$ cat src/rtl/tt_pattern_sequencer.sv
// ---------------------------------------------------------------------------
// tt_pattern_sequencer
// One-shot / looping run sequencer for a TinyTapeout tile. A start pulse
// captures a data word and launches a RUN_LEN-cycle run during which a
// preset serial pattern is rotated out MSB-first. At the end of a run the
// captured word is presented on data_out together with a done flag that is
// sticky in one-shot mode and a single-cycle pulse in loop mode.
// ---------------------------------------------------------------------------
module tt_pattern_sequencer #(
   parameter int                    DATA_W   = 6,
   parameter int                    CNT_W    = 6,
   parameter int                    RUN_LEN  = 46,
   parameter int                    PAT_LEN  = 16,
   parameter logic [PAT_LEN-1:0]    PAT_INIT = 16'h0300
) (
   input  logic              clk,
   input  logic              rst,
   input  logic              start,
   input  logic              abort,
   input  logic              loop_mode,
   input  logic [DATA_W-1:0] data_in,
   output logic              ser_out,
   output logic              running,
   output logic              done,
   output logic [CNT_W-1:0]  count,
   output logic [DATA_W-1:0] data_out
);

   // Terminal count of a run and the increment step, sized to the counter.
   localparam logic [CNT_W-1:0] LAST_CNT = CNT_W'(RUN_LEN - 1);
   localparam logic [CNT_W-1:0] CNT_ONE  = CNT_W'(1);
   localparam logic [CNT_W-1:0] CNT_ZERO = '0;

   // Explicit 2-bit encoding; the spare code 2'b11 recovers to IDLE.
   typedef enum logic [1:0] {
      ST_IDLE = 2'b00,
      ST_RUN  = 2'b01,
      ST_DONE = 2'b10
   } state_t;

   // -------------------------------------------------------------------
   // State and datapath registers
   // -------------------------------------------------------------------
   state_t              state_reg,   state_next;
   logic [CNT_W-1:0]    count_reg,   count_next;
   logic [PAT_LEN-1:0]  pat_reg,     pat_next;
   logic [DATA_W-1:0]   capture_reg, capture_next;
   logic [DATA_W-1:0]   data_out_reg, data_out_next;
   logic                done_reg,    done_next;
   logic                running_reg;

   // Pattern register rotated left by one position (MSB wraps into bit 0).
   logic [PAT_LEN-1:0]  pat_rot;

   // Terminal-count decode used by the RUN state.
   logic                at_last;

   // -------------------------------------------------------------------
   // Rotate-left network, one wire per pattern bit
   // -------------------------------------------------------------------
   assign pat_rot[0] = pat_reg[PAT_LEN-1];

   generate
      for (genvar gi = 1; gi < PAT_LEN; gi++) begin : g_rot
         assign pat_rot[gi] = pat_reg[gi-1];
      end
   endgenerate

   assign at_last = (count_reg == LAST_CNT);

   // -------------------------------------------------------------------
   // Next-state and datapath decode; abort overrides every other action
   // -------------------------------------------------------------------
   always_comb begin
      // Defaults: hold everything.
      state_next    = state_reg;
      count_next    = count_reg;
      pat_next      = pat_reg;
      capture_next  = capture_reg;
      data_out_next = data_out_reg;
      done_next     = done_reg;

      if (abort) begin
         // Abandon whatever is happening; data_out keeps the last result.
         state_next = ST_IDLE;
         count_next = CNT_ZERO;
         pat_next   = PAT_INIT;
         done_next  = 1'b0;
      end else begin
         case (state_reg)
            ST_IDLE: begin
               if (start) begin
                  state_next   = ST_RUN;
                  capture_next = data_in;
                  count_next   = CNT_ZERO;
                  pat_next     = PAT_INIT;
                  done_next    = 1'b0;
               end
            end

            ST_RUN: begin
               if (start) begin
                  // Restart: fresh capture and run; previous result stays on data_out.
                  capture_next = data_in;
                  count_next   = CNT_ZERO;
                  pat_next     = PAT_INIT;
                  done_next    = 1'b0;
               end else if (at_last) begin
                  // End of run: publish the captured word and raise done.
                  data_out_next = capture_reg;
                  done_next     = 1'b1;
                  if (loop_mode) begin
                     // Begin the next run straight away; done becomes a pulse.
                     count_next = CNT_ZERO;
                     pat_next   = PAT_INIT;
                  end else begin
                     // Freeze count and pattern where they are.
                     state_next = ST_DONE;
                  end
               end else begin
                  count_next = count_reg + CNT_ONE;
                  pat_next   = pat_rot;
                  // Clears the single-cycle done pulse after a loop wrap.
                  done_next  = 1'b0;
               end
            end

            ST_DONE: begin
               if (start) begin
                  state_next   = ST_RUN;
                  capture_next = data_in;
                  count_next   = CNT_ZERO;
                  pat_next     = PAT_INIT;
                  done_next    = 1'b0;
               end
            end

            default: begin
               // Unused encoding: fall back to a clean idle.
               state_next = ST_IDLE;
               count_next = CNT_ZERO;
               pat_next   = PAT_INIT;
               done_next  = 1'b0;
            end
         endcase
      end
   end

   // -------------------------------------------------------------------
   // State register with asynchronous reset
   // -------------------------------------------------------------------
   always_ff @(posedge clk or posedge rst) begin
      if (rst) begin
         state_reg <= ST_IDLE;
      end else begin
         state_reg <= state_next;
      end
   end

   // Datapath registers: counter, pattern, capture, result and done flag.
   always_ff @(posedge clk or posedge rst) begin
      if (rst) begin
         count_reg    <= CNT_ZERO;
         pat_reg      <= PAT_INIT;
         capture_reg  <= '0;
         data_out_reg <= '0;
         done_reg     <= 1'b0;
      end else begin
         count_reg    <= count_next;
         pat_reg      <= pat_next;
         capture_reg  <= capture_next;
         data_out_reg <= data_out_next;
         done_reg     <= done_next;
      end
   end

   // running is a registered decode of the next state, so it tracks state_reg==RUN.
   always_ff @(posedge clk or posedge rst) begin
      if (rst) begin
         running_reg <= 1'b0;
      end else begin
         running_reg <= (state_next == ST_RUN);
      end
   end

   // -------------------------------------------------------------------
   // Outputs come straight from registers
   // -------------------------------------------------------------------
   assign ser_out  = pat_reg[PAT_LEN-1];
   assign running  = running_reg;
   assign done     = done_reg;
   assign count    = count_reg;
   assign data_out = data_out_reg;

endmodule

$ cat config.mk
export PLATFORM = asap7
export DESIGN_NAME = tt_pattern_sequencer
export DESIGN_NICKNAME = d
export VERILOG_FILES = /design/src/rtl/tt_pattern_sequencer.sv
export SDC_FILE = /design/constraint.sdc
export NUM_CORES = 1
export LEC_CHECK = 0
export ABC_CLOCK_PERIOD_IN_PS = 670
export BUFFER_PORTS_ARGS = -buffer_cell BUFx2_ASAP7_75t_R
export CAP_MARGIN = 20
export CORE_UTILIZATION = 60
export CORNER = TC
export CTS_CLUSTER_DIAMETER = 15
export DETAILED_ROUTE_END_ITERATION = 7
export PLACE_DENSITY = 0.84
export SYNTH_ARGS = -nofsm -noshare
export SYNTH_HDL_FRONTEND = slang
export SYNTH_SLANG_ARGS = --single-unit
$ cat constraint.sdc
# times in ps, capacitances in fF
create_clock -name clk -period 670 [get_ports clk]
set_input_delay 100.5 -clock clk [delete_from_list [all_inputs] [get_ports clk]]
set_output_delay 100.5 -clock clk [all_outputs]
set_load 0.5 [all_outputs]
* Word-level counts from Yosys, hierarchy flattened *
Cells that the tools add are included.

storage, ports and cells
  flip-flop bits (word level) = 38
  bits of input ports = 11
  output and inout bits = 15
  logic and storage cells = 45

cells by class
  $add $sub $neg = 1
  eq/ne operators = 6
  multiplexer cells = 23
  bitwise operators = 2
  reduce and logical (&&, ||, !) cells = 6

operators by type and width
  operator                                                                  count
  16-bit 2-to-1 mux                                                         5
  16-bit one-hot mux with 2 select lines                                    1
  6-bit 2-to-1 mux                                                          5
  6-bit one-hot mux with 2 select lines                                     1
  2-bit 2-to-1 mux                                                          5
  6-bit by 1-bit adder with 6-bit output (second input constant)            1
  6-bit equality test (second input constant)                               1
  5-bit inequality test (second input constant)                             1
  2-bit by 1-bit equality test with 1-bit output (second input constant)    2
  1-bit 2-to-1 mux                                                          4
  2-bit one-hot mux with 2 select lines                                     1
  4-bit AND reduction                                                       1
  3-bit by 1-bit inequality test with 1-bit output (second input constant)  1
  3-bit AND reduction                                                       1
  3-bit OR reduction                                                        1
  2-bit equality test (second input constant)                               1
  2-bit logical NOT                                                         1
  1-bit NOT                                                                 2
  1-bit one-hot mux with 2 select lines                                     1
  2-bit AND reduction                                                       1
  2-bit OR reduction                                                        1

* Longest topological paths before layout *
Gate-level depths: netlist (run 1).

  depth in word-level cells = 6
  mapped depth = 6
  gate-level depth less buffers = 4

* Worst setup path before layout (run 1) *
OpenSTA, ideal clock, no wires.

  kind = register to register
  start point = register count_reg[3], in the netlist count[3]
  end point = register pat_reg[10]
  library setup time = 27.5 ps
  data arrival time = 251.8 ps
  required time = 642.5 ps
  slack = 390.7 ps
  stages on the path, launching flop included = 7
  path buffers = 2
  period minus slack after synthesis = 279.3 ps
  cells stage by stage = DFFASRHQNx1 -> OR2x2 -> OR5x1 -> OA33x2 -> BUFx6f -> BUFx12f -> OAI22x1

on the way
  longest elaborated chain between the ends = 5
  elaborated cells on any way between the ends = 7
  classes of those cells = 2 x eq/ne; 4 x mux; 1 x reduce/logical

ends and longest elaborated chain
  item                                    RTL line  source
  start, declared                         45        logic [CNT_W-1:0] count_reg, count_next;
  start signal, assigned                  169       count_reg <= count_next;
  6-bit equality test (*)                 69        assign at_last = (count_reg == LAST_CNT);
  16-bit 2-to-1 mux                       108       end else if (at_last) begin
  16-bit 2-to-1 mux                       102       if (start) begin
  16-bit one-hot mux with 2 select lines  90        case (state_reg)
  16-bit 2-to-1 mux                       83        if (abort) begin
  end signal, assigned                    170       pat_reg <= pat_next;
  end, declared                           46        logic [PAT_LEN-1:0] pat_reg, pat_next;

Mark *: on every way between the ends. The rest lies on a longest branch, timed or not.
A chain may end at the register's enable or synchronous reset.

* Worst setup path after layout (run 1) *
  start point = register state_reg[0]
  end point = register pat_reg[14]

on the way
  longest elaborated chain between the ends = 4
  elaborated cells on any way between the ends = 9
  classes of those cells = 4 x eq/ne; 2 x mux; 3 x reduce/logical

ends and longest elaborated chain
  item                                                                                                               RTL line  source
  start, declared                                                                                                    44        state_t state_reg, state_next;
  start signal, assigned                                                                                             156       state_reg <= state_next;
  2-bit equality test / 2-bit logical NOT (equally long branches)                                                    90
  2-bit OR reduction (no line)                                                                                       -
  16-bit one-hot mux with 2 select lines / 3-bit by 1-bit inequality test with 1-bit output (equally long branches)  -
  16-bit 2-to-1 mux / 2-bit AND reduction (equally long branches)                                                    -

Parallel ways exist; a longest one is shown, timed or not.

==> flow_summary.yaml, run 1 <==
die:
  fp.dieW_microns: 8.39
  die_y_microns: 8.39
  start_util_pct: 62.4
  pin_count: 26
  fp.dieArea_sq_um: 70.3
  fp.coreArea_sq_um: 39.2
  core.rowCount: 23
place:
  place_congestion: 0.510
  dpl.hpwl_microns: 298
  place_area_sq_um: 28.5
  portBuffers: 25
grt:
  grtUsageTotal_pct: 7.64
  grt_pass1_wl_microns: 676
  grt_max_degree: 38
  gr-total-overflow: 0
  grt_pass1_vias: 1458
layout:
  postLayoutCellArea_sq_um: 29.1
  drive_above_1_share_pct: 23.9
  syn_to_final_growth_pct: 19.0
  largest_register_ffs: 16
  num_antenna_cells: 0
  fin_nets: 216
setup_path:
  critPathMaxFanout: 17
  cp.required_ps: 700
  worst_ep_arrival_time_ps: 361
  path_class: "flop to flop"
  crit_path_end_kind: "flop"
  start_kind: "flop"
synth:
  ys_ff_latch: 37
  synth_seq_area_share_pct: 57.3
  postSynthAreaPerCell_sq_um: 0.171
  synth.distinct_cells: 28
  synth_top_area_cell: "DFFASRHQNx1"
  synth.cell_area_sq_um: 24.5
  syn_inst: 143
  synthDominantCellAreaShare_pct: 57.3
  synthFlopType: "DFFASRHQNx1"
  synthTopCellsByArea: "DFFASRHQNx1 (57%), OAI22x1 (8.3%), INVx1 (3.0%), OA21x2 (2.9%), AND3x1 (2.9%)"
  synthArstFlopShare_pct: 100
  yosysWarnings: 1
sta:
  period_minus_slack_ps: 330
  rsz0062_at_grt: "false"
  fin_setup_tns_ps: 0
  finalHoldViolations: 0
  slew_violations: 0
  tightest_slew_ps: 148
  post-route-period-util_pct: 49.3
  fin_skew_ps: 4.35
  slew_headroom_pct: 53.9
  max_freq_mhz: 3030
  setup_viol: 0
detailed_routing:
  drt_iter0_markers: 21
  viasPerCell: 6.37
  wl_per_cell_microns: 1.56
  ant_nets: 0
  wl_microns: 391
  drt_first_pass_iters: 4
  drcViolationCount: 0
  dr_total_vias: 1599
clock_network:
  post_cts_resized: 0
  htree_levels: 2
  insertion_delay_ps: 51
  cts-root-buf: "BUFx2"
  cts_tree: "built"
  clkTransAtPathRegs_ps: 31
  numCtsBuffers: 5
  post-cts-setup-buffers: 0
  cts.sinks: 37
  hold_buffers: 0
  max-clock-path-buffers: 2
min_path:
  hold_path.class: "flop to flop"
job:
  max_cap_violations: 0
power_and_ir_drop:
  powerDensity_nw_per_um2: 3140
  ir_drop_mv: 1.00
  p_leak_nw: 17.9
status:
  status: "complete, no violations"
layout by cell type (no fill, tap or decap), types with 2 or more instances in the layout:
cell	count
OAI22x1	14
AND4x1	2
AO32x1	3
NAND2x1	8
TIEHIx1	37
INVx2	2
BUFx2	31
AND3x1	8
AND2x2	5
DFFASRHQNx1	37
NOR2x1	5
AO221x1	3
OR3x1	2
AOI21x1	6
OA21x2	7
OR4x1	2
AND5x1	3
AO21x1	4
INVx1	17
AOI22x1	2
area by class of cell:
cell class	count	area, sq um
multi-input cells	79	8.75
inverters	19	0.860
well taps	46	1.34
repair buffers	26	1.91
fillers	204	10.1
flip-flops and latches	37	14.0
tie cells	37	1.62
clock buffers	7	0.612
stage by stage:
step | util, % | setup WS [ps] | cells | hold slack [ps] | power [mW]
floorplan | - | 391 | 179 | 56.1 | 0.0578
global placement | 72.6 | 323 | 244 | 58.2 | 0.0591
detailed placement | 72.6 | 317 | 244 | 58.9 | 0.0593
CTS | 74.2 | 345 | 251 | 56.1 | 0.0917
global route | 74.2 | 331 | 251 | 57.6 | 0.0941
finish | 74.2 | 340 | 251 | 56.4 | 0.0915
cell usage after synthesis (4+ instances only):
library cell / instances
INVx1: 17
OA21x2: 7
AND2x2: 5
AND3x1: 8
DFFASRHQNx1: 37
NOR2x1: 5
BUFx2: 4
AO21x1: 4
NAND2x1: 8
AOI21x1: 6
OAI22x1: 14
kinds of logic after synthesis:
kind of cell / share of synthesized area (%)
compound gates: 21.8
simple gates: 13.9
flops: 57.3
buf+inv: 6.73
other cells: 0.179
worst paths after layout:
check / to / cells after the start / from / slack (ps)
min in group asynchronous: capture_reg[5]$_DFFE_PP0P_ / 3 / rst / 79
hold reg to reg: pat_reg[4]$_DFFE_PP0P_ / 1 / pat_reg[3]$_DFFE_PP0P_ / 56
max in group asynchronous: pat_reg[8]$_DFFE_PP1P_ / 3 / rst / 524
hold / removal: pat_reg[4]$_DFFE_PP0P_ / 1 / pat_reg[3]$_DFFE_PP0P_ / 56
setup / recovery: pat_reg[14]$_DFFE_PP0P_ / 4 / state_reg[0]$_DFF_PP0_ / 340
setup reg to reg: pat_reg[14]$_DFFE_PP0P_ / 4 / state_reg[0]$_DFF_PP0_ / 340
where the power goes:
group | leakage (nW) | internal [mW] | switching, mW
Sequential | 6.06 | 0.0456 | 0.00169
Clock | 0.648 | 0.0141 | 0.0195
Combinational | 11.2 | 0.00376 | 0.00685
metal layers:
metal  global-route usage, %  vias up  wire length (microns)
M1                         -      592                      -
M2                      17.4      856                    131
M3                      14.8      130                    200
M4                      3.36       21                     47
M5                      2.27        0                     12
M6                         0        0                      0
M7                         0        -                      0
worst max-delay path, cell delays in order (launching register included):
cell,delay [ps]
DFFASRHQNx1,86
INVx1,32
AND3x1,76
NAND2x1,80
OAI22x1,30
No activity file was read; power rests on OpenSTA's default activity.
==> run 2, diff against run 1 <==
ABC_AREA = 1   (was not set)
ABC_CLOCK_PERIOD_IN_PS = 340   (was 670)
CORE_UTILIZATION = 58   (was 60)
PLACE_DENSITY = 0.81   (was 0.84)
clock period = 340 ps   (was 670 ps; I/O delays follow)
==> flow_summary.yaml, run 2 <==
setup_path:
  crit_path_end_kind: "flop"
  start_kind: "flop"
  critPathMaxFanout: 15
  worst_ep_arrival_time_ps: 305
  crit-reg2reg-launch: "count[3]$_DFFE_PP0P_"
  path_class: "flop to flop"
  critPathLaunch: "count[3]$_DFFE_PP0P_"
  cp.required_ps: 374
layout:
  multi_input_area_sq_um: 11.2
  final_cells: 287
  layout.area.seq_sq_um: 14.0
  fin_nets: 249
  postLayoutCellArea_sq_um: 32.3
  num_antenna_cells: 0
  fill_cells: 238
  syn_to_final_growth_pct: 20.0
  largest_register_ffs: 16
  layout_common_cells: "DFFASRHQNx1 (37), TIEHIx1 (37), BUFx2 (30)"
  drive_above_1_share_pct: 25.9
sta:
  period_minus_slack_ps: 272
  slew_violations: 0
  tightest_slew_ps: 158
  fin_ws_ps: 68.2
  fin_skew_ps: 6.15
  setup_viol: 0
  fin_setup_tns_ps: 0
  max_freq_mhz: 3680
  rsz0062_at_grt: "false"
  finalHoldViolations: 0
  slew_headroom_pct: 50.6
  post-route-period-util_pct: 79.9
power_and_ir_drop:
  powerDensity_nw_per_um2: 5790
  seqPwrFrac_pct: 46.2
  total_power_uw: 187
  ir_drop_mv: 1.60
  combPwrFrac_pct: 12.3
  power.share.switching_pct: 34.7
  internal_power_uw: 122
  p_switching_uw: 64.9
  p_leak_nw: 21.5
  clock_power_share_pct: 41.5
grt:
  grtUsageTotal_pct: 7.18
  grt_pass1_vias: 1640
  grt_use_m2_pct: 15.4
  grt_pass1_wl_microns: 715
  grtUsagem3_pct: 14.1
  top_usage_layer: "M2"
  gr-total-overflow: 0
  grt_util_m4_pct: 3.25
  grt_max_degree: 38
detailed_routing:
  ant_nets: 0
  drt_iter0_markers: 28
  dr_total_vias: 1704
  viasPerCell: 5.94
  wl_microns: 417
  wl_per_cell_microns: 1.45
  drcViolationCount: 0
  drt_first_pass_iters: 3
synth:
  synth.cell_area_sq_um: 26.9
  synth_commonest_cells: "DFFASRHQNx1 (37), NAND2x1 (27), OAI21x1 (23)"
  synthFlopType: "DFFASRHQNx1"
  synth.most_common_cell: "DFFASRHQNx1"
  synth_top_area_cell: "DFFASRHQNx1"
  synth_seq_area_share_pct: 52.1
  ys_ff_latch: 37
  synthDominantCellAreaShare_pct: 52.1
  synthTopCellsByArea: "DFFASRHQNx1 (52%), OAI21x1 (10%), NAND2x1 (8.8%), OA21x2 (6.1%), OR3x1 (4.2%)"
  synthArstFlopShare_pct: 100
  syn_inst: 175
  yosysWarnings: 1
  postSynthAreaPerCell_sq_um: 0.154
  synth.distinct_cells: 23
status:
  status: "complete, no violations"
die:
  core.rowCount: 24
  fp.coreArea_sq_um: 43.7
  fp.dieW_microns: 8.81
  fp.dieArea_sq_um: 77.6
  die_y_microns: 8.81
  start_util_pct: 61.5
  pin_count: 26
place:
  portBuffers: 25
  numPlacedInstances: 279
  place_congestion: 0.541
  dpl.hpwl_microns: 304
  dp_worst_setup_slack_ps: 63.9
  place_area_sq_um: 31.3
clock_network:
  clkTransAtPathRegs_ps: 37
  htree_levels: 2
  max-clock-path-buffers: 2
  post_cts_resized: 0
  hold_buffers: 0
  cts-root-buf: "BUFx2"
  numCtsBuffers: 5
  cts_tree: "built"
  post-cts-setup-buffers: 0
  insertion_delay_ps: 55
  cts.sinks: 37
min_path:
  hold_start: "data_in[3]"
  hold_path.class: "primary input to flop"
job:
  max_cap_violations: 0
==> run 2: changes by cell type after synthesis, sizes merged, moves of 6 or more <==
cell   change
NAND2     +20
NOR2       +6
OA21       +9
OAI21     +23
OAI22     -14
OR3       +11
==> run 2: per-stage QoR <==
step | util [%] | hold slack [ps]
after detailed placement | 71.6 | 56.2
after CTS | 73.8 | 10.4
after floorplan | - | 54.4
after global routing | 73.8 | 7.82
after global placement | 71.6 | 56.1
final | 73.8 | 12.5
==> run 2: layout make-up <==
class	count	share of cell area [%]
Tap cell	48	4.34
Clock inverter	2	1.22
Multi-Input combinational cell	108	34.7
Clock buffer	6	1.76
Sequential cell	37	43.5
Tie cell	37	5.01
Inverter	23	3.43
Timing Repair Buffer	26	6.10
==> run 2: cells by family (layout without fill, tap and decap cells) <==
| kind of cell | count (synthesis) | in the layout | synth area share (%) |
|---|---|---|---|
| other cells | 1 | 37 | 0.163 |
| compound gates | 44 | 44 | 18.0 |
| flops | 37 | 37 | 52.1 |
| buf+inv | 29 | 57 | 6.07 |
| xor+xnor | 3 | 3 | 1.79 |
| simple gates | 61 | 61 | 21.8 |
==> run 2: final timing paths <==
path | cells past startpoint | end | slack, ps
setup / recovery | 4 | pat_reg[11]$_DFFE_PP0P_ | 68
hold reg to reg | 1 | pat_reg[15]$_DFFE_PP0P_ | 54
max in group asynchronous | 3 | pat_reg[8]$_DFFE_PP1P_ | 276
min in group asynchronous | 3 | pat_reg[13]$_DFFE_PP0P_ | 15
setup reg to reg | 4 | pat_reg[11]$_DFFE_PP0P_ | 68
hold / removal | 2 | capture_reg[3]$_DFFE_PP0P_ | 12
==> run 2: power by group through the flow <==
stage / combinational, mW / clock, mW / sequential, mW
global route: 0.0244 / 0.0819 / 0.0866
finish: 0.0229 / 0.0776 / 0.0864
CTS: 0.0228 / 0.0783 / 0.0864
detailed placement: 0.0228 / 0 / 0.0894
global placement: 0.0225 / 0 / 0.0893
floorplan: 0.0188 / 0 / 0.0890
==> run 2: routing by layer <==
layer / vias up / routed length, microns
M3: 92 / 211
M2: 944 / 151
M7: - / 0
M4: 18 / 39
M1: 650 / -
M6: 0 / 0
M5: 0 / 14
==> run 2: critical path, stage by stage (launching register included) <==
cell         delay, ps
DFFASRHQNx1         77
NOR2x1              39
AND4x1              47
AOI21x1             58
OAI21x1             25
